<file path="src/rtl/ifft_frame_sequencer.sv">
// Frames a subcarrier stream into fixed-size IFFT input blocks with SOP/EOP, fft_pts
// and zero padding, while capping the number of frames in flight inside the IFFT core.
module ifft_frame_sequencer #(
  parameter int MAX_INFLIGHT = 2,
  parameter int DW           = 32
) (
  input  logic          clk,
  input  logic          reset,
  input  logic [7:0]    cfg_points,
  input  logic          in_valid,
  output logic          in_ready,
  input  logic          in_last,
  input  logic [DW-1:0] in_real,
  input  logic [DW-1:0] in_imag,
  output logic          fft_sink_valid,
  input  logic          fft_sink_ready,
  output logic          fft_sink_sop,
  output logic          fft_sink_eop,
  output logic [1:0]    fft_sink_error,
  output logic [DW-1:0] fft_sink_real,
  output logic [DW-1:0] fft_sink_imag,
  output logic [7:0]    fft_pts,
  input  logic          fft_src_valid,
  input  logic          fft_src_ready,
  input  logic          fft_src_eop,
  output logic [15:0]   frame_count,
  output logic          cfg_err,
  output logic          proto_err
);

  typedef enum logic [1:0] {IDLE, STREAM, PAD} state_t;

  localparam logic [2:0] MAX_IF = 3'(MAX_INFLIGHT);

  state_t     state;
  logic [7:0] cnt;
  logic [2:0] inflight;
  logic       load_ok;
  logic       cfg_legal;
  logic [7:0] last_idx;
  logic       sop_hs;
  logic       eop_hs;
  logic       src_eop_hs;

  assign load_ok        = !fft_sink_valid || fft_sink_ready;
  assign in_ready       = (state == STREAM) && load_ok;
  assign fft_sink_error = 2'b00;
  assign last_idx       = fft_pts - 8'd1;
  assign cfg_legal      = (cfg_points == 8'd8)  || (cfg_points == 8'd16) ||
                          (cfg_points == 8'd32) || (cfg_points == 8'd64) ||
                          (cfg_points == 8'd128);
  assign sop_hs         = fft_sink_valid && fft_sink_ready && fft_sink_sop;
  assign eop_hs         = fft_sink_valid && fft_sink_ready && fft_sink_eop;
  assign src_eop_hs     = fft_src_valid && fft_src_ready && fft_src_eop;

  // Framing FSM driving the single output register slice; the slice only changes when it can load.
  always_ff @(posedge clk or posedge reset) begin
    if (reset) begin
      state          <= IDLE;
      cnt            <= 8'd0;
      fft_pts        <= 8'd0;
      cfg_err        <= 1'b0;
      fft_sink_valid <= 1'b0;
      fft_sink_sop   <= 1'b0;
      fft_sink_eop   <= 1'b0;
      fft_sink_real  <= '0;
      fft_sink_imag  <= '0;
    end else begin
      if (fft_sink_valid && fft_sink_ready)
        fft_sink_valid <= 1'b0;
      case (state)
        IDLE: begin
          if (in_valid && (inflight < MAX_IF)) begin
            if (cfg_legal) begin
              fft_pts <= cfg_points;
              cnt     <= 8'd0;
              state   <= STREAM;
            end else begin
              cfg_err <= 1'b1;
            end
          end
        end
        STREAM: begin
          if (in_valid && in_ready) begin
            fft_sink_valid <= 1'b1;
            fft_sink_real  <= in_real;
            fft_sink_imag  <= in_imag;
            fft_sink_sop   <= (cnt == 8'd0);
            fft_sink_eop   <= (cnt == last_idx);
            cnt            <= cnt + 8'd1;
            if (cnt == last_idx)
              state <= IDLE;
            else if (in_last)
              state <= PAD;
          end
        end
        PAD: begin
          if (load_ok) begin
            fft_sink_valid <= 1'b1;
            fft_sink_real  <= '0;
            fft_sink_imag  <= '0;
            fft_sink_sop   <= 1'b0;
            fft_sink_eop   <= (cnt == last_idx);
            cnt            <= cnt + 8'd1;
            if (cnt == last_idx)
              state <= IDLE;
          end
        end
        default: state <= IDLE;
      endcase
    end
  end

  // A simultaneous SOP and source EOP cancel out, so no underflow error is raised then.
  always_ff @(posedge clk or posedge reset) begin
    if (reset) begin
      inflight    <= 3'd0;
      proto_err   <= 1'b0;
      frame_count <= 16'd0;
    end else begin
      case ({sop_hs, src_eop_hs})
        2'b10: inflight <= inflight + 3'd1;
        2'b01: begin
          if (inflight == 3'd0)
            proto_err <= 1'b1;
          else
            inflight <= inflight - 3'd1;
        end
        default: inflight <= inflight;
      endcase
      if (eop_hs)
        frame_count <= frame_count + 16'd1;
    end
  end

endmodule

</file>
<file path="config.mk">
export PLATFORM = ihp-sg13g2
export DESIGN_NAME = ifft_frame_sequencer
export DESIGN_NICKNAME = d
export VERILOG_FILES = /design/src/rtl/ifft_frame_sequencer.sv
export SDC_FILE = /design/constraint.sdc
export NUM_CORES = 1
export LEC_CHECK = 0
export ABC_AREA = 1
export BUFFER_PORTS_ARGS = -buffer_cell sg13g2_buf_2
export CAP_MARGIN = 20
export CELL_PAD_IN_SITES_DETAIL_PLACEMENT = 0
export CELL_PAD_IN_SITES_GLOBAL_PLACEMENT = 2
export CORE_ASPECT_RATIO = 0.8
export CORE_MARGIN = 22
export CORE_UTILIZATION = 35
export CTS_BUF_LIST = sg13g2_buf_8
export DETAILED_ROUTE_END_ITERATION = 10
export HOLD_SLACK_MARGIN = 0.12
export PLACE_DENSITY = 0.9
export SYNTH_ARGS = -nofsm -noshare
export SYNTH_HDL_FRONTEND = slang
export SYNTH_SLANG_ARGS = --single-unit
</file>
<file path="constraint.sdc">
create_clock -name clk -period 4.9 [get_ports clk]
set_input_delay 0.49 -clock clk [delete_from_list [all_inputs] [get_ports clk]]
set_output_delay 0.49 -clock clk [all_outputs]
set_load 0.02 [all_outputs]
</file>
-- Word-level counts from Yosys, hierarchy flattened
Index checks and enable logic that the tools add are counted.
- eq/ne operators: 17
- bitwise operators: 1
- reduce and logical (&&, ||, !) cells: 27
- add/sub/neg operators: 5
- muxes and demuxes: 30
- order comparisons: 1
- operators with widths (cell ; number):
    $pmux W32 S2 ; 2
    $mux W32 ; 3
    $mux W8 ; 4
    $pmux W8 S3 ; 1
    $add A16 B1 Y16 const B ; 1
    $mux W2 ; 7
    $ne A2 B2 Y1 const B ; 5
    $reduce_and A3 Y1 ; 3
    $add A8 B1 Y8 const B ; 1
    $eq A8 B4 Y1 const B ; 1
    $eq A8 B5 Y1 const B ; 1
    $eq A8 B6 Y1 const B ; 1
    $eq A8 B7 Y1 const B ; 1
    $eq A8 B8 Y1 ; 1
    $eq A8 B8 Y1 const B ; 1
    $logic_and A1 B1 Y1 ; 8
    $logic_not A8 Y1 ; 1
    $sub A8 B1 Y8 const B ; 1
    $mux W1 ; 7
    $pmux W1 S2 ; 3
    $pmux W2 S3 ; 1
    $pmux W3 S2 ; 1
    $reduce_and A6 Y1 ; 1
    $logic_or A1 B1 Y1 ; 5
    16 further kinds ; 20
- flip-flop bits (word level): 106
- logic and storage cells: 93

-- Logic depth before layout (Yosys ltp)
Gate-level depths: netlist of the first run.
- depth after elaboration: 8
- depth in mapped cells: 14
- mapped depth without buffers: 14

-- Least setup slack after synthesis of the first run
Ideal clock, no wire load.
- path kind: in2reg
- start: input fft_sink_ready
- end: register frame_count[11]
- buffers on the path: 1
- setup time: 125 ps
- cell stages on the path: 11
- arrival time: 1331 ps
- setup slack: 3444 ps
- cell sequence: nand3_1 > buf_4 > inv_2 > nand2_2 > nor2b_2 > nand3_1 > nor2_2 > nand2_2 > nor2b_2 > nand2_1 > xnor2_1
- cells in the longest elaborated chain, start to end: 2
- RTL lines (element ; RTL line ; RTL):
    start, declared ; 16 ; input logic fft_sink_ready,
    $logic_and A1 B1 Y1 (2 in a row) ; 53 ; assign eop_hs = fft_sink_valid && fft_sink_ready && fft_sink_eop;
    end signal, assigned ; 132 ; frame_count <= frame_count + 16'd1;
    end, declared ; 26 ; output logic [15:0] frame_count,
Every way passes these cells.
A chain may end at the register's enable or synchronous reset.

-- Final worst setup path of the first run
- start: register state[1]
- end: register fft_sink_real[11]
- cells in the longest elaborated chain, start to end: 5
- elaborated cells on any way between the ends: 9
- RTL lines (element ; RTL line ; RTL):
    start, declared ; 35 ; state_t state;
    start signal, assigned ; 59 ; state <= IDLE;
    start signal, assigned ; 77 ; state <= STREAM;
    start signal, assigned ; 92 ; state <= IDLE;
    $eq A2 B1 Y1 ; 46, 71 ;
    $logic_and A1 B1 Y1 ; 46 ; assign in_ready = (state == STREAM) && load_ok;
    $logic_and A1 B1 Y1 ; 84 ; if (in_valid && in_ready) begin
    $ne A2 B1 Y1 (no line) ; -- ;
    $reduce_and A3 Y1 (no line) ; -- ;
    end signal, assigned ; 86 ; fft_sink_real <= in_real;
    end, declared ; 20 ; output logic [DW-1:0] fft_sink_real,
Several ways; a longest one is shown, not always the timed one.

==> results of run 1 <==
## cell families (layout without fill, tap and decap cells)
group / after synthesis / in the layout / synth area share
flip-flops: 106 / 106 / 0.590
XOR/XNOR: 23 / 23 / 0.0379
other: 1 / 2 / 0.000824
multiplexers: 2 / 2 / 0.00412
buffers and inverters: 121 / 336 / 0.0838
AND/OR/NAND/NOR: 202 / 202 / 0.191
AO/OA/AOI/OAI: 89 / 89 / 0.0923
## how the worst max path moves through the flow
stage,from,slack [ns],endpoint,cells past startpoint
4_1_cts,state[1],3.21,fft_sink_real[11],11
6_report,state[1],3.23,fft_sink_real[11],11
3_5_place_dp,fft_sink_ready,3.09,fft_sink_real[8],9
2_1_floorplan,reset,2.38,cfg_err,1
3_3_place_gp,fft_sink_ready,3.12,fft_sink_real[8],9
5_1_grt,state[1],3.01,fft_sink_real[9],11
## placed cells by master, fill, tap and decap left out
| cell type | n |
|---|---|
| or2_1 | 2 |
| nand4_1 | 7 |
| and2_1 | 1 |
| nor2_2 | 5 |
| nand2_1 | 106 |
| nor3_2 | 3 |
| nor2b_2 | 2 |
| inv_2 | 4 |
| a21o_1 | 1 |
| nand3b_1 | 1 |
| inv_1 | 105 |
| buf_2 | 173 |
| tielo | 2 |
| nor2_1 | 24 |
| dfrbpq_1 | 106 |
| xnor2_1 | 19 |
| a22oi_1 | 1 |
| xor2_1 | 4 |
| nand2b_1 | 2 |
| nand2_2 | 15 |
| a21oi_1 | 10 |
| o21ai_1 | 77 |
| mux2_1 | 2 |
| buf_1 | 37 |
| nor3_1 | 9 |
| nor4_1 | 1 |
| nor2b_1 | 2 |
| nand2b_2 | 1 |
| nand3_1 | 21 |
| buf_8 | 17 |
## through the flow
stage / power [mW] / setup WS [ns] / util / cells / instance area, um2
3_5_place_dp: 2.46 / 3.09 / 0.423 / 737 / 10500
5_1_grt: 3.05 / 3.01 / 0.441 / 760 / 10900
4_1_cts: 2.92 / 3.21 / 0.441 / 760 / 10900
3_3_place_gp: 2.44 / 3.12 / 0.423 / 737 / 10500
2_1_floorplan: 2.13 / 2.38 / - / 545 / 8810
6_report: 2.89 / 3.23 / 0.441 / 760 / 10900
## synthesized netlist by cell type, drive strengths merged, types with 2 or more instances
library cell | count | share of area
or2 | 2 | 0.0021
nor2 | 29 | 0.026
nand2b | 3 | 0.0037
nand4 | 7 | 0.0087
o21ai | 77 | 0.079
xor2 | 4 | 0.0066
nor2b | 4 | 0.0049
buf | 18 | 0.019
inv | 103 | 0.064
nand3 | 21 | 0.022
nand2 | 121 | 0.11
a21oi | 10 | 0.010
xnor2 | 19 | 0.031
dfrbpq | 106 | 0.59
mux2 | 2 | 0.0041
nor3 | 12 | 0.015
## layout make-up
type,count,area share
Sequential cell,106,0.476
Multi-Input combinational cell,316,0.263
Timing Repair Buffer,210,0.168
Inverter,103,0.0520
Clock buffer,17,0.0367
Clock inverter,6,0.00299
Tie cell,2,0.00133
## sequential cells by signal, indices dropped and copies added, names as in the netlist
register / cells
fft_sink_eop: 1
fft_pts: 8
fft_sink_sop: 1
inflight: 3
frame_count: 16
proto_err: 1
fft_sink_imag: 32
fft_sink_valid: 1
cfg_err: 1
state: 2
cnt: 8
fft_sink_real: 32
## worst reg2reg max path, stage by stage (launching register included)
cell and delay [ns]:
dfrbpq_1 0.22, inv_1 0.06, nand2_1 0.05, inv_1 0.07, nor2_1 0.11, inv_1 0.13
nand2_1 0.15, buf_1 0.22, buf_1 0.20, buf_1 0.20, nand2_1 0.08, o21ai_1 0.05
## power by group through the flow
| stage | Sequential (mW) | Clock [mW] | Combinational, mW |
|---|---|---|---|
| after floorplan | 1.78 | 0 | 0.341 |
| after global placement | 1.68 | 0 | 0.756 |
| after detailed placement | 1.68 | 0 | 0.776 |
| after CTS | 1.67 | 0.477 | 0.776 |
| after global routing | 1.69 | 0.507 | 0.852 |
| final | 1.67 | 0.464 | 0.762 |
## per-layer routing
metal / vias to the layer above / part of all wire / wire length (um) / global-route usage
Metal1: 2201 / - / - / -
Metal2: 1801 / 0.50 / 10100 / 0.149
Metal3: 21 / 0.49 / 9960 / 0.118
Metal4: 0 / 0.0043 / 87 / 0
Metal5: - / 0 / 0 / 0
==> results.yml, run 1 <==
outcome:
  outcome: "complete, but fails checks"
  violations: "fanout limit"
clock_tree:
  clk_latency_ns: 0.23
  post_cts_resized: 0
  numCtsBuffers: 17
  path_clk_slew_ns: 0.03
  cts_hold_buffers: 0
  cts_tree: "done"
  cts_sinks: 106
  htreeDepth: 4
  root_buffer: "buf_8"
  cts_setup_buffers: 0
  clk_path_buf_depth: 2
pwr:
  switching_share: 0.275
  power_density_nw_per_um2: 265
  p_seq_frac: 0.576
  cellInternalPower_mw: 2.10
  power.switching_mw: 0.795
  p_clk_frac: 0.160
  p_leak_nw: 915
  power.share.combinational: 0.263
  peakVddDrop_mv: 3.72
floorplanning:
  die_w_um: 221
  ios: 176
  core_area_um2: 24800
  nWellTaps: 0
  initial_utilization: 0.356
  fp-row-count: 37
  dieHeight_um: 186
  floorplan.die_area_um2: 41100
layout:
  regArea_um2: 5190
  fillers: 1553
  multi_input_area_um2: 2870
  syn2layout_area_growth_pct: 23.9
  drive_gt1_frac: 0.289
  nets: 836
  n_antenna_cell: 0
critical_path:
  worst-path-max-fanout: 8
  critPathTopFamily: "buffers and inverters"
  crit_slowest_cell: "dfrbpq_1"
  critical_path_required_ns: 4.99
  path_class: "flip-flop to flip-flop"
  critical_path.max_stage_delay_ns: 0.22
  r2r_start: "state[1]"
  cp.arrival_ns: 1.76
  path_buf_inv: 6
  cp_cell_sequence: "inv_1, nand2_1, inv_1, nor2_1, inv_1, nand2_1, buf_1, buf_1, buf_1, nand2_1, o21ai_1"
  r2r_slack_ns: 3.23
  crit_path_start_kind: "flip-flop"
  worst_setup_path_end_kind: "flip-flop"
  reg2regPathDepth: 11
  r2r-end: "fft_sink_real[11]"
sta:
  min_period_ns: 1.67
  hold_slack_ns: 0.281
  drv_slew: 0
  fmax_mhz: 600
  slew_headroom: 0.901
  fanout_violations: 1
  finalCritPeriodShare: 0.340
  setup_viol: 0
  skew_ns: 0.00307
  hold_viol_final: 0
  tightest_slew_ns: 0.248
  rsz0062_at_grt: "false"
  tns_ns: 0
place:
  io_buffers: 173
  place_congestion: 0.600
  hpwlAfterDp_mm: 16.7
hold_path:
  worstHoldPathCells: 1
  min_to: "proto_err"
  hold_path.class: "flip-flop to flip-flop"
  min-delay-start: "proto_err"
route:
  vias_per_cell: 5.29
  wl_per_cell_um: 26.5
  drc_errors: 0
  ant_nets: 0
  drt_iter0_drc: 143
  drt_pass1_iterations: 4
  drt-total-wl_mm: 20.1
  vias: 4023
logic_synthesis:
  ys_seq_elements: 106
  ys_types: 31
  ys_warn_count: 1
  synth-seq-area-share: 0.590
  avgSynthCellArea_um2: 16.2
  synth_cells: 544
  ys.flop_type: "dfrbpq_1"
  synthesis.area_um2: 8810
job:
  drv_cap: 0
global_route:
  grt_pass1_vias: 4474
  grt_usage: 0.0660
  grt_pass1_wl_mm: 30.4
  antenna_found_initial: 0
  grt_max_degree: 17
  overflow: 0
Note: power is estimated with default switching activity, not from simulation.
==> run 2: changes to the inputs <==
CORE_UTILIZATION = 33   (was 35)
PLACE_DENSITY = 0.85   (was 0.9)
clock period = 1.65 ns   (was 4.9 ns; I/O delays follow)
==> results.yml, run 2 (synthesized netlist as in run 1, its figures left out) <==
outcome:
  outcome: "complete, but fails checks"
  violations: "fanout limit"
sta:
  setup_viol: 0
  hold_viol_final: 0
  min_period_ns: 1.53
  drv_slew: 0
  tightest_slew_ns: 0.244
  rsz0062_at_grt: "false"
  skew_ns: 0.00287
  hold_slack_ns: 0.140
  slew_headroom: 0.903
  finalCritPeriodShare: 0.926
  fanout_violations: 1
  fin_ws_ns: 0.123
  tns_ns: 0
  fmax_mhz: 655
floorplanning:
  core_area_um2: 26200
  ios: 176
  floorplan.die_area_um2: 43100
  dieHeight_um: 190
  fp-row-count: 38
  nWellTaps: 0
  die_w_um: 227
  initial_utilization: 0.336
global_route:
  metal3_usage: 0.121
  grt_max_degree: 17
  overflow: 0
  grt_pass1_wl_mm: 32.3
  grt_usage: 0.0657
  antenna_found_initial: 0
  busiest_layer: "Metal2"
  grt_pass1_vias: 4799
  metal4_usage: 0
  grtUsagemetal2: 0.143
clock_tree:
  cts_setup_buffers: 0
  htreeDepth: 4
  cts_sinks: 106
  clk_latency_ns: 0.23
  path_clk_slew_ns: 0.04
  clk_path_buf_depth: 2
  root_buffer: "buf_8"
  numCtsBuffers: 17
  cts_tree: "done"
hold_path:
  hold_path.class: "primary input to flip-flop"
  min_to: "fft_pts[5]"
  min-delay-start: "cfg_points[5]"
  worstHoldPathCells: 2
critical_path:
  critical_path.max_stage_delay_ns: 0.37
  r2r_start: "state[1]"
  reg2regPathDepth: 11
  crit_slowest_cell: "dlygate4sd3_1"
  critPathTopFamily: "simple AND/OR/NAND/NOR gates"
  cp_common_cell: "nand2_2"
  cp_cell_sequence: "dlygate4sd3_1, buf_2, nor2_1, or2_1, nand4_1, nand2_2, nand2_2, nand2_2, buf_1, a21oi_1, nor3_1"
  cp.arrival_ns: 1.63
  crit_path_start_kind: "primary input"
  path_class: "primary input to flip-flop"
  worst_setup_path_end_kind: "flip-flop"
  worst-path-max-fanout: 8
  crit_cells: 11
  path_buf_inv: 3
  critical_path_required_ns: 1.75
  r2r-end: "fft_sink_real[9]"
  r2r_slack_ns: 0.20
pwr:
  total_power_mw: 8.72
  p_leak_nw: 951
  peakVddDrop_mv: 11.2
  power_density_nw_per_um2: 721
route:
  drt_iter0_drc: 141
  drt_pass1_iterations: 4
  vias_per_cell: 5.13
  ant_nets: 0
  drc_errors: 0
  wl_per_cell_um: 25.2
  drt-total-wl_mm: 21.0
  vias: 4283
place:
  place_inst: 744
  placed_cell_area_um2: 10500
  hpwlAfterDp_mm: 17.0
  place_congestion: 0.606
  pre_cts_ws_ns: 0.154
  io_buffers: 173
layout:
  syn2layout_area_growth_pct: 37.2
  fin_cells: 835
  utilization: 0.461
  fin_area_um2: 12100
  reg_top3: "fft_sink_imag x32, fft_sink_real x32, frame_count x16"
  n_antenna_cell: 0
  layout_common_cells: "177 x buf_2, 106 x nand2_1, 106 x dfrbpq_1, 104 x inv_1, 77 x o21ai_1"
  layout_commonest_cell: "buf_2"
  drive_gt1_frac: 0.269
  nets: 911
job:
  drv_cap: 0
run 2: cell types whose count changed in the layout (fill, tap and decap cells not counted):
| cell | delta |
|---|---|
| buf_1 | +3 |
| buf_2 | +4 |
| inv_2 | +1 |
| inv_1 | -1 |
| dlygate4sd3_1 | +68 |
run 2: how the worst max path moves through the flow:
| stage | from | endpoint |
|---|---|---|
| 2_1_floorplan | reset | cfg_err |
| 3_3_place_gp | state[1] | fft_sink_real[11] |
| 3_5_place_dp | state[1] | fft_sink_imag[19] |
| 4_1_cts | cfg_points[4] | cnt[2] |
| 5_1_grt | state[1] | fft_sink_imag[19] |
| 6_report | cfg_points[4] | cnt[2] |
run 2: metal layers:
metal,vias to the layer above,wire (um)
Metal5,-,0
Metal2,1910,10500
Metal3,29,10400
Metal4,0,122
Metal1,2344,-
run 2: worst reg2reg max path: stages (launching register included):
cell and delay [ns]:
dfrbpq_1 0.21, inv_1 0.06, nand2_1 0.05, inv_1 0.07
nor2_1 0.10, inv_1 0.10, nand2_1 0.10, buf_1 0.17
buf_1 0.19, buf_2 0.16, nand2_1 0.06, o21ai_1 0.04
run 2: layout make-up:
cell class,count,area [um2]
Multi-Input combinational cell,316,2870
Clock buffer,17,401
Timing Repair Buffer,285,3010
Tie cell,2,14.5
Sequential cell,106,5190
Inverter,103,570
Clock inverter,6,32.7
Fill cell,1616,14100
run 2: where the power goes:
| part | internal (mW) | switching, mW |
|---|---|---|
| clock network | 0.762 | 0.621 |
| logic | 0.961 | 1.41 |
| registers | 4.60 | 0.360 |
run 2: repair_timing:
| item | CTS | global route |
|---|---|---|
| hold endpoints to repair | 68 | 0 |
| setup endpoints to repair | 0 | 17 |
| resized for setup | 0 | 3 |
| hold buffers | 68 | 0 |
